## src/rtl/rem_sched_if.sv

```systemverilog
// Bundles the reminder scheduler's request, handshake and status signals.
// master: requester/consumer side (drives set/dur/cancel/ack).
// slave : scheduler side (drives notif/notif_id/busy/pend).
//   set      [N]     per-slot arm/re-arm strobe
//   dur      [N*DW]  packed durations, slot i at dur[i*DW +: DW]
//   cancel   [N]     per-slot cancel strobe
//   ack              consumer accepts the presented notification
//   notif            notification valid
//   notif_id [IDW]   slot index of the presented notification
//   busy     [N]     slot armed and counting
//   pend     [N]     slot expired, awaiting delivery
interface rem_sched_if #(
  parameter int unsigned N   = 4,
  parameter int unsigned DW  = 32,
  parameter int unsigned IDW = 2
) ();
  logic [N-1:0]    set;
  logic [N*DW-1:0] dur;
  logic [N-1:0]    cancel;
  logic            ack;
  logic            notif;
  logic [IDW-1:0]  notif_id;
  logic [N-1:0]    busy;
  logic [N-1:0]    pend;

  modport master (
    output set, dur, cancel, ack,
    input  notif, notif_id, busy, pend
  );

  modport slave (
    input  set, dur, cancel, ack,
    output notif, notif_id, busy, pend
  );
endinterface

```

## src/rtl/rem_sched.sv

```systemverilog
// Multi-slot reminder scheduler: N independent countdown slots whose expiries
// share one notification output, granted round-robin with a ready/ack handshake.
// Ports:
//   clk  rising-edge clock
//   rst  synchronous active-high reset
//   bus  rem_sched_if.slave (set/dur/cancel/ack in, notif/notif_id/busy/pend out)
module rem_sched #(
  parameter int unsigned N   = 4,
  parameter int unsigned DW  = 32,
  parameter int unsigned IDW = 2
) (
  input logic        clk,
  input logic        rst,
  rem_sched_if.slave bus
);

  typedef enum logic [1:0] {
    IDLE    = 2'd0,
    ARMED   = 2'd1,
    EXPIRED = 2'd2
  } slot_state_e;

  slot_state_e    state_q [N];
  slot_state_e    state_d [N];
  logic [DW-1:0]  cnt_q   [N];
  logic [DW-1:0]  cnt_d   [N];
  logic [DW-1:0]  dur_i;
  logic [N-1:0]   busy_q, busy_d;
  logic [N-1:0]   pend_q, pend_d;

  logic           notif_q, notif_d;
  logic [IDW-1:0] id_q, id_d;
  logic [IDW-1:0] ptr_q, ptr_d;
  logic [IDW-1:0] ptr_after;
  logic [IDW-1:0] search_start;
  logic [IDW-1:0] cand;
  logic [IDW-1:0] grant_id;
  logic           grant_found;
  logic [N-1:0]   elig;
  logic           acked;

  // An ack only counts while a notification is actually presented.
  assign acked = notif_q & bus.ack;

  // Per-slot next state: cancel beats set, set beats delivery and counting.
  always_comb begin
    dur_i  = '0;
    busy_d = '0;
    pend_d = '0;
    for (int i = 0; i < int'(N); i++) begin
      state_d[i] = state_q[i];
      cnt_d[i]   = cnt_q[i];
      dur_i      = bus.dur[i*DW +: DW];
      if (bus.cancel[i]) begin
        state_d[i] = IDLE;
        cnt_d[i]   = '0;
      end else if (bus.set[i]) begin
        state_d[i] = ARMED;
        cnt_d[i]   = (dur_i == '0) ? DW'(1) : dur_i;
      end else if (acked && (id_q == IDW'(i))) begin
        state_d[i] = IDLE;
      end else if (state_q[i] == ARMED) begin
        if (cnt_q[i] == DW'(1)) begin
          state_d[i] = EXPIRED;
          cnt_d[i]   = '0;
        end else begin
          cnt_d[i] = cnt_q[i] - DW'(1);
        end
      end
      busy_d[i] = (state_d[i] == ARMED);
      pend_d[i] = (state_d[i] == EXPIRED);
    end
  end

  // Round-robin grant. Eligibility uses the current pend flags, so a slot that
  // expires at this edge waits one more cycle; the acked slot is excluded so
  // back-to-back grants move on to the next pending slot.
  always_comb begin
    notif_d      = notif_q;
    id_d         = id_q;
    ptr_d        = ptr_q;
    cand         = '0;
    grant_id     = '0;
    grant_found  = 1'b0;
    ptr_after    = IDW'((32'(id_q) + 32'd1) % N);
    elig         = pend_q & ~bus.cancel & ~bus.set;
    if (acked) begin
      elig[id_q] = 1'b0;
    end
    search_start = acked ? ptr_after : ptr_q;
    for (int unsigned k = 0; k < N; k++) begin
      cand = IDW'((32'(search_start) + k) % N);
      if (!grant_found && elig[cand]) begin
        grant_found = 1'b1;
        grant_id    = cand;
      end
    end

    if (notif_q) begin
      if (bus.ack) begin
        ptr_d   = ptr_after;
        notif_d = grant_found;
        if (grant_found) begin
          id_d = grant_id;
        end
      end else if (bus.cancel[id_q] || bus.set[id_q]) begin
        notif_d = 1'b0;
      end
    end else if (grant_found) begin
      notif_d = 1'b1;
      id_d    = grant_id;
    end
  end

  // State registers.
  always_ff @(posedge clk) begin
    if (rst) begin
      for (int i = 0; i < int'(N); i++) begin
        state_q[i] <= IDLE;
        cnt_q[i]   <= '0;
      end
      busy_q  <= '0;
      pend_q  <= '0;
      notif_q <= 1'b0;
      id_q    <= '0;
      ptr_q   <= '0;
    end else begin
      for (int i = 0; i < int'(N); i++) begin
        state_q[i] <= state_d[i];
        cnt_q[i]   <= cnt_d[i];
      end
      busy_q  <= busy_d;
      pend_q  <= pend_d;
      notif_q <= notif_d;
      id_q    <= id_d;
      ptr_q   <= ptr_d;
    end
  end

  assign bus.notif    = notif_q;
  assign bus.notif_id = id_q;
  assign bus.busy     = busy_q;
  assign bus.pend     = pend_q;

endmodule

```

## src/flat_wrapper.sv

```systemverilog
// flat-port wrapper written by rule: the top's interface ports become plain ports
module rem_sched_flat 
#(
  parameter int unsigned N   = 4,
  parameter int unsigned DW  = 32,
  parameter int unsigned IDW = 2
)
  (clk, rst, bus_set, bus_dur, bus_cancel, bus_ack, bus_notif, bus_notif_id, bus_busy, bus_pend);
  rem_sched_if #(.N(N), .DW(DW), .IDW(IDW)) bus_i ();
  input logic clk;
  input logic rst;
  input wire logic [$bits(bus_i.set)-1:0] bus_set;
  input wire logic [$bits(bus_i.dur)-1:0] bus_dur;
  input wire logic [$bits(bus_i.cancel)-1:0] bus_cancel;
  input wire logic [$bits(bus_i.ack)-1:0] bus_ack;
  output wire logic [$bits(bus_i.notif)-1:0] bus_notif;
  output wire logic [$bits(bus_i.notif_id)-1:0] bus_notif_id;
  output wire logic [$bits(bus_i.busy)-1:0] bus_busy;
  output wire logic [$bits(bus_i.pend)-1:0] bus_pend;
  assign bus_i.set = bus_set;
  assign bus_i.dur = bus_dur;
  assign bus_i.cancel = bus_cancel;
  assign bus_i.ack = bus_ack;
  assign bus_notif = bus_i.notif;
  assign bus_notif_id = bus_i.notif_id;
  assign bus_busy = bus_i.busy;
  assign bus_pend = bus_i.pend;
  rem_sched #(.N(N), .DW(DW), .IDW(IDW)) u_core (.clk(clk), .rst(rst), .bus(bus_i));
endmodule
```

## config.mk

```make
export PLATFORM = ihp-sg13g2
export DESIGN_NAME = rem_sched_flat
export DESIGN_NICKNAME = d
export VERILOG_FILES = /design/src/rtl/rem_sched_if.sv /design/src/rtl/rem_sched.sv /design/src/flat_wrapper.sv
export SDC_FILE = /design/constraint.sdc
export NUM_CORES = 1
export LEC_CHECK = 0
export BUFFER_PORTS_ARGS = -buffer_cell sg13g2_buf_2
export CORE_UTILIZATION = 35
export CTS_BUF_LIST = sg13g2_buf_4 sg13g2_buf_8
export DETAILED_ROUTE_END_ITERATION = 8
export SETUP_SLACK_MARGIN = 0.1
export SLEW_MARGIN = 20
export SYNTH_ARGS = -nofsm -noshare
export SYNTH_HDL_FRONTEND = slang
export SYNTH_SLANG_ARGS = --single-unit
```

## constraint.sdc

```tcl
create_clock -name clk -period 1.5 [get_ports clk]
set_input_delay 0.375 -clock clk [delete_from_list [all_inputs] [get_ports clk]]
set_output_delay 0.375 -clock clk [all_outputs]
set_load 0.02 [all_outputs]
```

==> key figures <==
Outcome
  – Status: finished with violations
  – Failing checks: max-fanout violations

STA
  – Max Freq: 704 MHz
  – Worst slew margin: 0.854
  – Period utilization: 0.947
  – Pins Over Slew Limit: 0
  – Setup violations, final: 0
  – Minimum clock period: 1.42 ns
  – Worst-margin pin slew: 0.367 ns
  – Max-fanout violation count: 1
  – RSZ-0062 raised after global routing: true
  – Final hold vios: 0
  – Clock Skew: 0.00592 ns
  – Worst hold margin: 0.257 ns

Die
  – Starting density of the core: 0.356
  – Chip height: 250 um
  – Core area: 0.0454 sq mm
  – Full die area: 0.0625 sq mm
  – Well tap count: 0
  – IO Count: 150
  – Die Wd: 250 um
  – # rows: 56

CTS
  – Cts bufs inserted: 49
  – Deepest clock path buffer count: 3
  – CTS H-Tree Depth: 5
  – Hold-fix buffer count after cts: 0
  – Clk slew on worst S/H paths: 0.03 ns
  – TritonCTS clock tree: built
  – CTS sink cnt: 149
  – Clk Tree Root Cell: buf_8
  – Clk Latency, worst-skew pair: 0.30 ns

GRT
  – Global route overflow: 0
  – Vias in the first global route: 8832
  – Initial antenna violation count: 0
  – Pin count of the biggest net entering global routing: 17
  – GR Util Metal3: 0.124
  – Routing usage on Metal2: 0.179
  – First-pass GRT wire length: 55400 um
  – GRT Overall Usage: 0.0745
  – Most used routing layer: Metal2
  – Metal4 global-route usage: 0

Power
  – Leakage: 1600 nW
  – Worst IR Drop VDD: 6.15 mV
  – P per Cell Area: 487 mW/mm^2

Route
  – Final ANT Viol Nets: 0
  – Via count: 8548
  – Routed len/inst: 23.5 um
  – Drt pass-1 iters: 4
  – Drt total wl: 35800 um
  – Routed vias/inst: 5.60
  – DRC Markers: 0
  – DRT iter0 DRCs: 441

Critical path
  – CP endpoint kind: flip-flop
  – Crit path max-delay family: simple AND/OR/NAND/NOR gates
  – Crit-path slowest cell: nor4_2
  – Crit-path cells: nor4_2 -> nand4_1 -> buf_1 -> nor4_2 -> buf_1 -> o21ai_1 -> nor4_1
  – Critical Path RT: 1.66 ns
  – Buf/Inv on CP: 2
  – CP max FO: 3
  – Crit start category: flip-flop
  – Worst EP arrival: 1.58 ns
  – Max incr delay on CP: 0.20 ns
  – Critical path type: flip-flop to flip-flop

Yosys
  – Cell area after synthesis: 0.0162 sq mm
  – Ys Warns: 1
  – Synth Register Bits: 149
  – Synth cell types: 36
  – Synth Instances: 1048
  – Post-synthesis xor/xnor area fraction: 0.0916
  – Register area share after synthesis: 0.451
  – Ys flop type: dfrbpq_1
  – Compound-Gate Fraction of Synth Area: 0.155
  – Mux share of post-synthesis cell area: 0.00572
  – Post-synthesis simple-gate area fraction: 0.251
  – Mean Syn Cell Area: 15.4 sq um
  – Largest family of logic cells by synthesized area: simple AND/OR/NAND/NOR gates

Cells and area
  – Area growth syn-to-layout: 32.9%
  – Layout fillers: 2759
  – Fin area: 0.0215 sq mm
  – Layout cell share with drive strength beyond 1: 0.229
  – Multi-input gate area in the final layout: 0.00866 sq mm
  – Fin nets: 1656
  – N_diodes: 0
  – Register Area: 0.00733 sq mm

Placement
  – Placed Instance Area: 0.0196 sq mm
  – Input/output buffers: 149
  – DP HPWL: 28300 um
  – Final GP Congestion: 0.533

Flow run
  – Max_cap viols: 0

Worst hold path
  – Min-Delay Path Class: primary input to flip-flop
==> kinds of logic (layout without fill, tap and decap cells) <==
kind of cell,Yosys count,after routing
AO/OA/AOI/OAI,267,267
XOR/XNOR,102,102
buffers and inverters,100,430
flip-flops,149,149
multiplexers,4,4
other,1,149
AND/OR/NAND/NOR,425,425
==> state kept, by name, summed over array words and instances (netlist names) <==
name	cells
u_core.state_q	8
u_core.bus.notif_id	2
u_core.bus.busy	4
u_core.ptr_q	2
u_core.bus.notif	1
u_core.bus.pend	4
u_core.cnt_q	128
==> synth_stat cells (34+ instances only) <==
| cell | instances | area share |
|---|---|---|
| nor4_1 | 70 | 0.047 |
| nor3_1 | 56 | 0.031 |
| o21ai_1 | 127 | 0.071 |
| xor2_1 | 34 | 0.031 |
| buf_1 | 60 | 0.027 |
| nor2_1 | 75 | 0.034 |
| nor2b_1 | 41 | 0.023 |
| nand2_1 | 55 | 0.025 |
| xnor2_1 | 68 | 0.061 |
| a21oi_1 | 121 | 0.068 |
| dfrbpq_1 | 149 | 0.45 |
==> metal layers <==
layer   part of all wire  vias up  routed length, um
Metal5                 0        -                  0
Metal4             0.020        0                732
Metal2              0.53     3761              19100
Metal3              0.45      148              16000
Metal1                 -     4639                  -
==> path summary, 6_finish.rpt <==
kind                            cells past startpoint                 start  slack (ns)              endpoint
worst max-delay path                                7   u_core.cnt_q[2][16]        0.08    u_core.bus.pend[2]
worst min-delay path                                3            bus_dur[6]        0.26    u_core.cnt_q[0][6]
worst max register to register                      7   u_core.cnt_q[2][16]        0.08    u_core.bus.pend[2]
worst min register to register                      2  u_core.state_q[0][3]        0.33  u_core.state_q[0][3]
==> placed cells by master, fill, tap and decap left out, drive strengths merged, types with 8 or more instances in the layout <==
cell    netlist  layout
buf          76     395
tiehi         1     149
dfrbpq      149     149
o21ai       127     127
a21oi       122     122
nor4         77      77
nor2         75      75
xnor2        68      68
nor3         60      60
nand2        56      56
nor2b        41      41
inv          24      35
xor2         34      34
or2          25      25
nand4        23      23
and2         17      17
nand3        14      14
or4          13      13
a221oi        9       9
nand3b        8       8
or3           8       8
==> final cells by class <==
class                   count  share of cell area
clock buffers              49              0.0538
clock inverters            11             0.00279
inverters                  24             0.00608
multi-input cells         798               0.403
flip-flops and latches    149               0.341
tie cells                 149              0.0503
repair buffers            346               0.143
==> report_power, final <==
part           internal, W  total, W  switching, W
registers          0.00558   0.00566     0.0000830
clock network      0.00241   0.00372       0.00131
logic             0.000475   0.00109      0.000615
total              0.00846    0.0105       0.00201
==> timing repair <==
action / 4_1_cts / 5_1_grt
gates resized for setup: 12 / 60
pin swaps: 6 / 50
setup buffers: 6 / 30
endpoints found under the setup margin: 61 / 92
==> worst reg2reg max path: cells and delay by family (launching register included) <==
kind,cells,stage delay (ns)
simple gates,4,0.70
compound gates,1,0.12
flops,1,0.19
buf+inv,2,0.28
==> stage by stage <==
step	util	total power, W	worst slack [ns]	std cells	setup TNS (ns)
global route	0.473	0.0109	0.00952	1526	0
floorplan	-	0.00629	0.0318	1196	0
global placement	0.431	0.00667	-0.154	1430	-4.67
CTS	0.461	0.0105	0.0953	1496	0
finish	0.473	0.0105	0.0801	1526	0
detailed placement	0.431	0.00669	-0.162	1430	-5.48
Power figures use the tool's default switching activity.
